File: config.mk
export PLATFORM = ihp-sg13g2
export DESIGN_NAME = mul_rob_writeback
export DESIGN_NICKNAME = d
export VERILOG_FILES = /design/src/rtl/mul_rob_writeback.sv
export SDC_FILE = /design/constraint.sdc
export NUM_CORES = 1
export LEC_CHECK = 0
export BUFFER_PORTS_ARGS = -buffer_cell sg13g2_buf_2
export CAP_MARGIN = 20
export CELL_PAD_IN_SITES_DETAIL_PLACEMENT = 1
export CELL_PAD_IN_SITES_GLOBAL_PLACEMENT = 1
export CORE_UTILIZATION = 49
export CTS_CLUSTER_SIZE = 5
export DETAILED_ROUTE_END_ITERATION = 6
export PLACE_DENSITY = 0.93
export SETUP_SLACK_MARGIN = 0.15
export SLEW_MARGIN = 20
export SYNTH_ARGS = -nofsm -noshare
export SYNTH_HDL_FRONTEND = slang
export SYNTH_SLANG_ARGS = --single-unit
File: constraint.sdc
create_clock -name clk -period 1.44 [get_ports clk]
set_input_delay 0.216 -clock clk [delete_from_list [all_inputs] [get_ports clk]]
set_output_delay 0.216 -clock clk [all_outputs]
set_load 0.03 [all_outputs]
File: src/rtl/mul_rob_writeback.sv
// mul_rob_writeback: buffers multiply results in a small FIFO and writes them to the ROB port
// Inputs: M5 result (valid, instruction_type, pc, aluResult, rob_id) and ROB grant rob_wr_ready.
// Outputs: stall back to M1-M5, rob_wr_* request/payload of the FIFO head, count occupancy.
// Optional: define MUL_WB_BYPASS_EN to forward an input straight to the ROB port when empty.
`ifndef WORD_SIZE
`define WORD_SIZE 32
`endif
`ifndef INSTR_TYPE_SZ
`define INSTR_TYPE_SZ 4
`endif
`ifndef ROB_ENTRY_WIDTH
`define ROB_ENTRY_WIDTH 4
`endif
module mul_rob_writeback #(
  parameter int WORD_SIZE       = `WORD_SIZE,
  parameter int INSTR_TYPE_SZ   = `INSTR_TYPE_SZ,
  parameter int ROB_ENTRY_WIDTH = `ROB_ENTRY_WIDTH,
  parameter int DEPTH           = 4
) (
  input  logic                       clk,
  input  logic                       reset,
  input  logic                       valid,
  input  logic [INSTR_TYPE_SZ-1:0]   instruction_type,
  input  logic [WORD_SIZE-1:0]       pc,
  input  logic [WORD_SIZE-1:0]       aluResult,
  input  logic [ROB_ENTRY_WIDTH-1:0] rob_id,
  output logic                       stall,
  output logic                       rob_wr_valid,
  input  logic                       rob_wr_ready,
  output logic [ROB_ENTRY_WIDTH-1:0] rob_wr_id,
  output logic [WORD_SIZE-1:0]       rob_wr_value,
  output logic [WORD_SIZE-1:0]       rob_wr_pc,
  output logic [INSTR_TYPE_SZ-1:0]   rob_wr_type,
  output logic [$clog2(DEPTH):0]     count
);
  localparam int AW = $clog2(DEPTH);
  localparam int PW = INSTR_TYPE_SZ + 2 * WORD_SIZE + ROB_ENTRY_WIDTH;
  localparam logic [AW:0] FULL = (AW + 1)'(DEPTH);
  logic [PW-1:0] mem_q [DEPTH];
  logic [AW-1:0] wr_ptr_q, rd_ptr_q;
  logic [AW:0] count_q, count_d;
  logic [PW-1:0] in_word, out_word;
  logic push, pop;
  assign in_word = {instruction_type, pc, aluResult, rob_id};
  assign stall = count_q == FULL;
  assign count = count_q;
`ifdef MUL_WB_BYPASS_EN
  // an empty FIFO with a granted port hands the input straight through instead of storing it
  logic bypass;
  assign bypass = count_q == '0 && valid && rob_wr_ready;
  assign push = valid && !stall && !bypass;
  assign pop = count_q != '0 && rob_wr_ready;
  assign rob_wr_valid = count_q != '0 || valid;
  assign out_word = count_q == '0 ? in_word : mem_q[rd_ptr_q];
`else
  assign push = valid && !stall;
  assign pop = rob_wr_valid && rob_wr_ready;
  assign rob_wr_valid = count_q != '0;
  assign out_word = mem_q[rd_ptr_q];
`endif
  assign {rob_wr_type, rob_wr_pc, rob_wr_value, rob_wr_id} = out_word;
  always_comb count_d = count_q + (AW + 1)'(push) - (AW + 1)'(pop);
  always_ff @(posedge clk) begin
    if (reset) begin
      wr_ptr_q <= '0;
      rd_ptr_q <= '0;
      count_q  <= '0;
      for (int i = 0; i < DEPTH; i++) mem_q[i] <= '0;
    end else begin
      if (push) mem_q[wr_ptr_q] <= in_word;
      wr_ptr_q <= push ? wr_ptr_q + AW'(1) : wr_ptr_q;
      rd_ptr_q <= pop ? rd_ptr_q + AW'(1) : rd_ptr_q;
      count_q  <= count_d;
    end
  end
endmodule

==> results of run 1 <==
[flip-flops by register name, indices dropped and copies added, names as in the netlist, named ones only]
name	cells
wr_ptr_q	2
mem_q	288
rd_ptr_q	2
count	3
[logic make-up after synthesis]
| family | after synthesis |
|---|---|
| and+or+nand+nor | 602 |
| other | 1 |
| buffers and inverters | 120 |
| xor gates and xnor gates | 3 |
| DFF | 297 |
| muxes | 145 |
| AOI/OAI and AO/OA | 233 |
[routing by layer]
layer | vias to the layer above | part of all wire [%] | track usage, %
Metal3 | 617 | 35 | 16.6
Metal2 | 6730 | 58 | 38.6
Metal4 | 6 | 7.1 | 0.850
Metal5 | - | 0.061 | 0
Metal1 | 6098 | - | -
[worst max-delay path by stage]
stage	end	slack, ns	depth (start not counted)
after floorplan	mem_q[0][10]$_SDFFCE_PN0P_	0.15	7
after global placement	mem_q[1][24]$_SDFFCE_PN0P_	0.08	7
after detailed placement	mem_q[3][44]$_DFFE_PP_	0.007	7
after CTS	rob_wr_pc[4]	-0.03	4
after global routing	rob_wr_pc[4]	-0.08	4
final	rob_wr_pc[4]	0.006	4
[report_power, final]
part,internal (W),switching (W),total (W)
clock network,0.00815,0.00340,0.0115
registers,0.0116,0.000140,0.0117
logic,0.00118,0.00113,0.00231
total,0.0209,0.00467,0.0256
[repair_timing]
item | CTS | global route
hold buffers | 15 | 4
endpoints found under the setup margin | 212 | 318
hold endpoints to repair | 23 | 5
cloned | 0 | 0
pin swaps | 1 | 7
setup buffers | 6 | 17
resized for setup | 159 | 75
[layout make-up]
class	instances	area share, %
flip-flops and latches	297	39.9
multi-input cells	983	30.1
repair buffers	406	14.0
clock buffers	82	10.1
inverters	1	0.0149
tie cells	297	5.91
[worst reg2reg max path: cells and delay by family (launching register included)]
| kind | cells | stage delay, ns |
|---|---|---|
| simple gates | 2 | 0.29 |
| flops | 1 | 0.21 |
| buf+inv | 3 | 0.41 |
| compound gates | 2 | 0.28 |
[cells in the mapped netlist (2+ instances only)]
cell           count  area [um2]
o21ai_1            5        45.4
buf_8             23         543
nor2_1             5        36.3
nand3b_1           3        38.1
nor2b_1          147        1330
buf_4             27         392
buf_16             9         408
buf_2             14         127
dlygate4sd2_1     13         189
mux2_2             2        39.9
mux4_1            72        2740
nand3_1            2        18.1
mux2_1            71        1290
xor2_1             2        29.0
a21oi_1          224        2030
nand2_1          435        3160
a21o_1             3        38.1
dfrbpq_1         297       14500
buf_1             33         240
[per-stage QoR]
step / instance area, um2 / instances / hold WS (ns) / util [%]
final: 36500 / 2066 / 0.0303 / 65.9
after global routing: 36500 / 2066 / 0.00290 / 65.9
after CTS: 35900 / 2045 / 0.000640 / 64.8
after floorplan: 29600 / 1697 / 0.275 / -
after global placement: 30900 / 1940 / 0.281 / 55.8
after detailed placement: 30900 / 1942 / 0.290 / 55.8
==> key figures, run 1 <==
Critical path
  – Buffers & Inverters on Critical Path: 3
  – Slowest cell delay on critical path: between 0.2 and 0.3 ns
  – Top delay family on crit path: buffers and inverters
  – Critical Path End Type: primary output
  – Worst path cell trace: buf_8 -> buf_16 -> mux4_1 -> buf_8
  – Worst Path Max Fanout: 6
  – R2R Setup Slk: roughly 0.12 ns
  – Critical path's most frequent cell: buf_8
  – CP required: between 1 and 1.5 ns
  – RR Startpoint: count[1]$_SDFF_PP0_
  – Crit-path slowest cell: mux4_1
  – Setup CP Type: flop to primary output
  – Worst path arrival time: ~1.2 ns
  – R2R cell count: 7
  – Worst setup SP type: flop
  – Crit Reg-Reg Endpoint: mem_q[1][29]$_SDFFCE_PN0P_

Global routing
  – Initial antenna violation count: 0
  – Global-route wire length before repair: 113 mm
  – Vias in the first global route: around 13,000
  – Gr ovfl total: 0
  – Largest net degree at the start of global routing: 17
  – Total GRT Usage: between 10% and 20%

Floorplan
  – Site Rows: slightly above 60
  – Top-level I/O count: roughly 150
  – Initial Utilization: a little under 50%
  – Core Area: roughly 55,000 um2
  – N_taps: 0
  – Die area: about 74,000 um2
  – Die height: 272 um
  – Die width: roughly 270 um

Timing
  – Slew Limit Fails: 0
  – Final setup fails: 0
  – Final Hold Viols: 0
  – Setup WS post-layout: about 0.0063 ns
  – Max Clk Rate: ~700 MHz
  – Final setup TNS: 0 ns
  – Period Utilization, post-route: between 90% and 100%
  – Min cycle time layout: between 1 and 1.5 ns
  – Slew HR: between 90% and 100%
  – Max-fanout violation count: 1
  – Unrepaired setup endpoints after global routing: true
  – Skew final: between 0.006 and 0.007 ns
  – Worst-Margin Slew: around 0.23 ns

Drt
  – DR WL/cell: approximately 38 um
  – Vias per cell: ~6.5
  – Antenna Nets Post-Route: 0
  – Routed WL: just under 80 mm
  – WL Metal4: 5.65 mm
  – Metal3 wire len: around 28 mm
  – # DRC: 0
  – DRT iter0 DRCs: ~1,100
  – Via Count: around 13,000
  – Metal2 wire length: roughly 46 mm
  – TritonRoute pass-1 iters: 5

Clock tree
  – CTS buffer count: between 70 and 80
  – Reg clk slew, reported paths: about 0.020 ns
  – Clock Path Buffers: 3
  – CTS root buffer: buf_8
  – Clock sink count: approximately 300
  – Clock H-tree levels: 4
  – Worst-Skew Late Latency: between 0.3 and 0.4 ns
  – CTS tree: built

Placement
  – Dpl ws: roughly 0.0075 ns
  – PortBufs: between 150 and 200
  – Final Wtd Congestion: 0.504
  – HPWL Detailed: between 40 and 50 mm

Final layout
  – Most frequent cells in the layout: 435 x nand2_1, 297 x tiehi, 292 x dfrbpq_1, 221 x a21oi_1, 147 x nor2b_1
  – Seq. cell area: 14,600 um2
  – ANT cells: 0
  – # fillers: between 3,000 and 4,000
  – Share of layout cells above drive strength 1: a little under a fifth
  – Footprint of the multi-input gates: 11,000 um2
  – Most common cell after layout, fill and taps aside: nand2_1
  – Layout area overhead: 33.1%
  – Final net count: between 2,000 and 2,500

Job
  – Max_cap viols: 0

Pwr
  – Static leakage: 1250 nW
  – PwrDens: between 700 and 800 nW/um2
  – Total chip power: roughly 0.026 W
  – Worst VDD drop: 18.4 mV

Synth
  – Mux share of post-synthesis cell area: about 15%
  – Seq/Total Area, Yosys: between 50% and 60%
  – Syn Area/Cell: between 15 and 20 um2
  – Ys Warns: 1
  – Synth Flop Type: dfrbpq_1
  – Syn Inst Count: 1,401
  – Register bit total from synthesis: 297
  – Synthesized cell area: roughly 27,000 um2
  – Largest family of logic cells by synthesized area: simple AND/OR/NAND/NOR gates
  – Compound-Gate Fraction of Synth Area: 7.76%
  – XOR/XNOR Fraction of Synth Area: less than 1%
  – Synth unique cells: 33
  – Post-synthesis simple-gate area fraction: roughly 17%

Hold path
  – HP Start: pc[31]
  – Hold endpoint: mem_q[2][67]$_SDFFCE_PN0P_
  – Min-delay worst type: input pin to flop
  – Hold Path Stages: 3

Status
  – Run status: complete, but fails checks
  – Failing checks: fanout limit
No activity file was read; power rests on OpenSTA's default activity.
==> inputs of run 2 (changes only) <==
--- a/config.mk
+++ b/config.mk
@@ -13,7 +13,7 @@
 export CTS_CLUSTER_SIZE = 5
 export DETAILED_ROUTE_END_ITERATION = 6
 export PLACE_DENSITY = 0.93
-export SETUP_SLACK_MARGIN = 0.15
+export SETUP_SLACK_MARGIN = 0.02
 export SLEW_MARGIN = 20
 export SYNTH_ARGS = -nofsm -noshare
 export SYNTH_HDL_FRONTEND = slang
==> constraint.sdc (replaced) <==
create_clock -name clk -period 1.6 [get_ports clk]
set_input_delay 0.24 -clock clk [delete_from_list [all_inputs] [get_ports clk]]
set_output_delay 0.24 -clock clk [all_outputs]
set_load 0.03 [all_outputs]
==> run 2 against run 1 <==
  * The run still ends with fanout limit unresolved
  * Critical path depth unchanged
  * Non-clock buffer count down 47
  * Register-to-register slack better by 0.09 ns
  * Clock power down 10%
  * Sequential share of layout area up 2.1 points
  * Cell area down 5.1%
  * Global-route usage down 1.1 points
  * Die area unchanged
  * Critical path type unchanged
  * Highest routed layer unchanged
==> key figures, run 2 (same netlist as run 1, synthesis figures left out) <==
Timing
  – Skew final: 0.0102 ns (+0.00411 ns)
  – Max Clk Rate: between 600 and 700 MHz
  – Setup WS post-layout: 0.0934 ns (+0.0871 ns)
  – Final setup fails: 0 (unchanged)
  – Worst-Margin Slew: 0.263 ns (+0.0301 ns)
  – Unrepaired setup endpoints after global routing: false
  – Final Hold Viols: 0 (unchanged)
  – Hold_ws: 0.0458 ns (+0.0155 ns)
  – Max-fanout violation count: 1 (unchanged)
  – Slew Limit Fails: 0 (unchanged)
  – Min cycle time layout: around 1.5 ns
  – Slew HR: 89.5% (-1.2 points)
  – Period Utilization, post-route: 94.2%

Global routing
  – Vias in the first global route: 13,100 (-2.5%)
  – Largest net degree at the start of global routing: 17 (unchanged)
  – Initial antenna violation count: 0 (unchanged)
  – Global-route wire length before repair: 104 mm (-7.3%)
  – Total GRT Usage: 12.3% (-1.1 points)
  – Gr ovfl total: 0 (unchanged)

Clock tree
  – Worst-Skew Late Latency: 0.40 ns (about the same)
  – CTS tree: built
  – Clock Path Buffers: 3 (unchanged)
  – Clock H-tree levels: 4 (unchanged)
  – CTS root buffer: buf_8
  – Reg clk slew, reported paths: 0.02 ns (about the same)
  – Clock sink count: 297 (unchanged)
  – CTS buffer count: 77 (unchanged)

Critical path
  – Buffers & Inverters on Critical Path: 3 (unchanged)
  – Top delay family on crit path: buffers and inverters
  – Worst Path Max Fanout: 8 (+2)
  – Worst path arrival time: 1.27 ns (+0.05 ns)
  – Critical path's most frequent cell: buf_8
  – CP required: 1.36 ns (+0.14 ns)
  – Worst setup SP type: flop
  – Worst path cell trace: buf_8 -> buf_8 -> mux4_1 -> buf_4
  – Critical Path End Type: primary output
  – Crit-path slowest cell: mux4_1
  – Setup CP Type: flop to primary output
  – Slowest cell delay on critical path: 0.29 ns (about the same)

Final layout
  – Final net count: 2,092 (-2.2%)
  – ANT cells: 0 (unchanged)
  – Most frequent cells in the layout: 435 x nand2_1, 297 x tiehi, 295 x dfrbpq_1, 224 x a21oi_1, 172 x buf_2
  – Fin area: 34,600 um2 (-5.1%)
  – Share of layout cells above drive strength 1: 14.3% (-3.8 points)
  – Most common cell after layout, fill and taps aside: nand2_1
  – Top reg by flops: mem_q
  – Max FFs per register: 288 (unchanged)
  – Layout area overhead: 26.3%

Floorplan
  – Core Area: 55,300 um2 (unchanged)
  – Top-level I/O count: 153 (unchanged)
  – Initial Utilization: 49.5% (unchanged)
  – Site Rows: 62 (unchanged)
  – Die height: 272 um (unchanged)
  – Die width: 272 um (unchanged)
  – N_taps: 0 (unchanged)
  – Die area: 73,700 um2 (unchanged)

Drt
  – Antenna Nets Post-Route: 0 (unchanged)
  – TritonRoute pass-1 iters: 5 (unchanged)
  – Vias per cell: 6.17 (-5.3%)
  – Routed WL: 69.6 mm (-12%)
  – DR WL/cell: 34.5 um (-10%)
  – # DRC: 0 (unchanged)
  – Metal3 wire len: 25.2 mm (-8.7%)
  – DRT iter0 DRCs: 794 (-31%)
  – Via Count: 12,500 (-7.4%)
  – Metal2 wire length: 40.5 mm (-12%)
  – WL Metal4: 3.83 mm (-32%)

Job
  – Max_cap viols: 0 (unchanged)

Hold path
  – Min-delay worst type: input pin to flop

Placement
  – HPWL Detailed: 47.0 mm (-0.82%)
  – Placement Cell Area: 30,800 um2 (-0.45%)
  – Final Wtd Congestion: 0.505 (+0.24%)
  – PortBufs: 152 (unchanged)
  – Dpl ws: 0.131 ns (+0.123 ns)

Pwr
  – Worst VDD drop: 12.8 mV (-30%)
  – Static leakage: 1310 nW (+5.2%)
  – PwrDens: 653 nW/um2 (-6.9%)

Status
  – Run status: complete, but fails checks
  – Failing checks: fanout limit
[run 2: worst paths after layout]
kind,cells past startpoint,slack [ns],end,startpoint
min,3,0.05,mem_q[1][44]$_SDFFCE_PN0P_,pc[8]
min reg2reg,2,0.30,mem_q[2][46]$_SDFFCE_PN0P_,mem_q[2][46]$_SDFFCE_PN0P_
max reg2reg,6,0.21,mem_q[2][11]$_SDFFCE_PN0P_,count[0]$_SDFF_PP0_
max,4,0.09,rob_wr_value[9],flop
[run 2: power breakdown]
part / internal [W] / switching (W) / total, W
clock network: 0.00733 / 0.00296 / 0.0103
logic: 0.000831 / 0.000920 / 0.00175
registers: 0.0104 / 0.000117 / 0.0106
[run 2: area by class of cell]
cell class,instances,area [um2]
fill,3418,20700
tie,297,2160
timing repair buffer,359,3280
inverter,1,5.44
multi-input combinational,983,10900
clock buffer,82,3680
sequential,297,14600
[run 2: per-stage QoR]
stage | total power [W] | cells | setup TNS, ns | util [%]
detailed placement | 0.0123 | 1935 | 0 | 55.6
finish | 0.0226 | 2019 | 0 | 62.5
floorplan | 0.0118 | 1697 | 0 | -
global route | 0.0231 | 2019 | 0 | 62.5
CTS | 0.0226 | 2018 | -0.00776 | 62.4
global placement | 0.0122 | 1934 | 0 | 55.6
[run 2: repair_timing]
| item | 4_1_cts | 5_1_grt |
|---|---|---|
| setup buffers | 0 | 1 |
| hold endpoints to repair | 1 | 0 |
| setup endpoints to repair | 65 | 58 |
| gates resized for setup | 15 | 13 |
| hold buffers | 1 | 0 |
[run 2: worst reg2reg max path, stage by stage, from the launching register on]
cell,delay [ns]
dfrbpq_1,0.21
nor2_2,0.17
a21o_2,0.24
buf_4,0.16
buf_1,0.24
nand2_1,0.13
a21oi_1,0.11
[run 2: per-layer routing]
layer	share of wire, %	global-route usage (%)	vias to the layer above
Metal1	-	-	5986
Metal2	58	34.4	6002
Metal3	36	15.8	460
Metal4	5.5	0.856	6
Metal5	0.056	0	-
==> inputs of run 3 (changes only) <==
--- a/config.mk
+++ b/config.mk
@@ -13,6 +13,7 @@
 export CTS_CLUSTER_SIZE = 5
 export DETAILED_ROUTE_END_ITERATION = 6
 export PLACE_DENSITY = 0.93
+export RECOVER_POWER = 25
 export SETUP_SLACK_MARGIN = 0.02
 export SLEW_MARGIN = 20
 export SYNTH_ARGS = -nofsm -noshare
==> run 3 against run 2 <==
  * The flow still finishes with violations (fanout limit)
  * Clock skew about the same
  * Global-route usage unchanged
  * Clock power about the same
  * Via count is 0.38% higher
  * Worst setup slack about the same
  * Fmax barely moved
  * Cell count unchanged
  * Combinational power hardly changed
  * Sequential power hardly changed
  * Count of clock-buffer cells in the layout is the same
  * Sequential share of layout area increased by 0.071 points
==> key figures, run 3 (same netlist as run 1, synthesis figures left out) <==
Final layout
  – ANT cells: 0 (unchanged)
  – Most common cell after layout, fill and taps aside: nand2_1
  – Fin area: 34,600 um2 (-0.17%)
  – Footprint of the multi-input gates: 10,900 um2 (-0.12%)
  – Final net count: 2,092 (unchanged)
  – # fillers: 3,422 (+0.12%)
  – Most frequent cells in the layout: 435 x nand2_1, 297 x tiehi, 295 x dfrbpq_1, 224 x a21oi_1, 171 x buf_1
  – Max FFs per register: 288 (unchanged)
  – Layout area overhead: 26.1%
  – Share of layout cells above drive strength 1: 13.7% (-0.64 points)
  – Post-layout util: 62.4% (-0.10 points)
  – Seq. cell area: 14,600 um2 (unchanged)
  – Top reg by flops: mem_q

Global routing
  – Vias in the first global route: 13,100 (unchanged)
  – Initial antenna violation count: 0 (unchanged)
  – Total GRT Usage: 12.3% (unchanged)
  – Global-route wire length before repair: 104 mm (unchanged)
  – Largest net degree at the start of global routing: 17 (unchanged)
  – Gr ovfl total: 0 (unchanged)

Drt
  – TritonRoute pass-1 iters: 5 (unchanged)
  – DR WL/cell: 34.5 um (about the same)
  – Via Count: 12,500 (+0.38%)
  – DRT iter0 DRCs: 792 (-0.25%)
  – Vias per cell: 6.19 (+0.38%)
  – Routed WL: 69.6 mm (about the same)
  – Metal2 wire length: 40.7 mm (+0.62%)
  – # DRC: 0 (unchanged)
  – Antenna Nets Post-Route: 0 (unchanged)
  – WL Metal4: 3.51 mm (-8.3%)
  – Metal3 wire len: 25.4 mm (+0.52%)

Timing
  – Max-fanout violation count: 1 (unchanged)
  – Hold_ws: 0.0455 ns (-0.000312 ns)
  – Final setup fails: 0 (unchanged)
  – Slew HR: 86.3% (-3.2 points)
  – Final Hold Viols: 0 (unchanged)
  – Min cycle time layout: 1.51 ns (-0.0000289 ns)
  – Final setup TNS: 0 ns (unchanged)
  – Worst-Margin Slew: 0.343 ns (+0.0805 ns)
  – Slew Limit Fails: 0 (unchanged)
  – Unrepaired setup endpoints after global routing: false
  – Skew final: 0.0107 ns (+0.000433 ns)
  – Max Clk Rate: 664 MHz (about the same)
  – Setup WS post-layout: 0.0935 ns (+0.0000289 ns)
  – Period Utilization, post-route: 94.2% (about the same)

Status
  – Run status: complete, but fails checks
  – Failing checks: fanout limit

Clock tree
  – CTS root buffer: buf_8
  – Clock H-tree levels: 4 (unchanged)
  – Clock Path Buffers: 3 (unchanged)
  – Worst-Skew Late Latency: 0.40 ns (about the same)
  – CTS buffer count: 77 (unchanged)
  – CTS tree: built
  – Clock sink count: 297 (unchanged)
  – Reg clk slew, reported paths: 0.02 ns (about the same)

Critical path
  – Setup CP Type: flop to primary output
  – Worst Path Max Fanout: 8 (unchanged)
  – CP required: 1.36 ns (about the same)
  – R2R Setup Slk: 0.13 ns (-0.08 ns)
  – Critical Path End Type: primary output
  – Worst path arrival time: 1.27 ns (about the same)
  – Worst setup SP type: flop

Placement
  – Final Wtd Congestion: 0.505 (unchanged)
  – HPWL Detailed: 47.0 mm (unchanged)
  – Placement Cell Area: 30,800 um2 (unchanged)
  – PortBufs: 152 (unchanged)
  – Dpl ws: 0.131 ns (unchanged)

Floorplan
  – Top-level I/O count: 153 (unchanged)
  – Core Area: 55,300 um2 (unchanged)
  – N_taps: 0 (unchanged)
  – Initial Utilization: 49.5% (unchanged)
  – Die width: 272 um (unchanged)
  – Die area: 73,700 um2 (unchanged)
  – Site Rows: 62 (unchanged)
  – Die height: 272 um (unchanged)

Pwr
  – Static leakage: 1310 nW (+0.17%)
  – PwrDens: 654 nW/um2 (+0.17%)
  – Worst VDD drop: 12.8 mV (-0.24%)

Hold path
  – Min-delay worst type: input pin to flop

Job
  – Max_cap viols: 0 (unchanged)
[run 3: cell types whose count changed in the layout (fill, tap and decap cells not counted)]
cell,before,now
nor4_2,1,0
buf_4,8,6
and2_2,1,0
buf_2,172,164
and2_1,1,2
buf_8,20,19
nor4_1,1,2
buf_1,160,171
[run 3: worst max-delay path: stages (launching register included)]
cell	delay (ns)
dfrbpq_2	0.21
buf_8	0.12
buf_8	0.12
mux4_1	0.29
buf_4	0.12
[run 3: stage by stage]
stage	power, W	std cells
3_5_place_dp	0.0123	1935
5_1_grt	0.0231	2019
6_report	0.0226	2019
2_1_floorplan	0.0118	1697
4_1_cts	0.0226	2018
3_3_place_gp	0.0122	1934
[run 3: path summary, 6_finish.rpt]
| check | start | end | cells past startpoint |
|---|---|---|---|
| worst max-delay path | flop | rob_wr_value[9] | 4 |
| worst min-delay path | pc[28] | mem_q[2][64]$_SDFFCE_PN0P_ | 3 |
| worst max register to register | count[0]$_SDFF_PP0_ | mem_q[0][36]$_SDFFCE_PN0P_ | 6 |
| worst min register to register | mem_q[2][46]$_SDFFCE_PN0P_ | mem_q[2][46]$_SDFFCE_PN0P_ | 2 |
[run 3: layout make-up]
type	count	area share (%)
Sequential cell	297	42.1
Clock buffer	82	10.6
Tie cell	297	6.24
Timing Repair Buffer	359	9.36
Inverter	1	0.0157
Multi-Input combinational cell	983	31.6
[run 3: repair_timing]
| action | CTS | global route |
|---|---|---|
| hold endpoints to repair | 1 | 0 |
| setup buffers | 0 | 1 |
| gates resized for setup | 15 | 13 |
| hold buffers | 1 | 0 |
| endpoints found under the setup margin | 65 | 58 |
| pin swaps | 0 | 0 |
| cloned | 0 | 0 |
[run 3: power by group]
group | switching [W] | internal (W)
clock | 0.00296 | 0.00733
combinational | 0.000923 | 0.000827
sequential | 0.000117 | 0.0104
[run 3: per-layer routing]
metal	global-route usage (%)	part of all wire (%)	vias to the layer above
Metal1	-	-	5986
Metal2	34.4	58	6078
Metal3	15.8	36	433
Metal4	0.856	5.0	4
Metal5	0	0.033	-
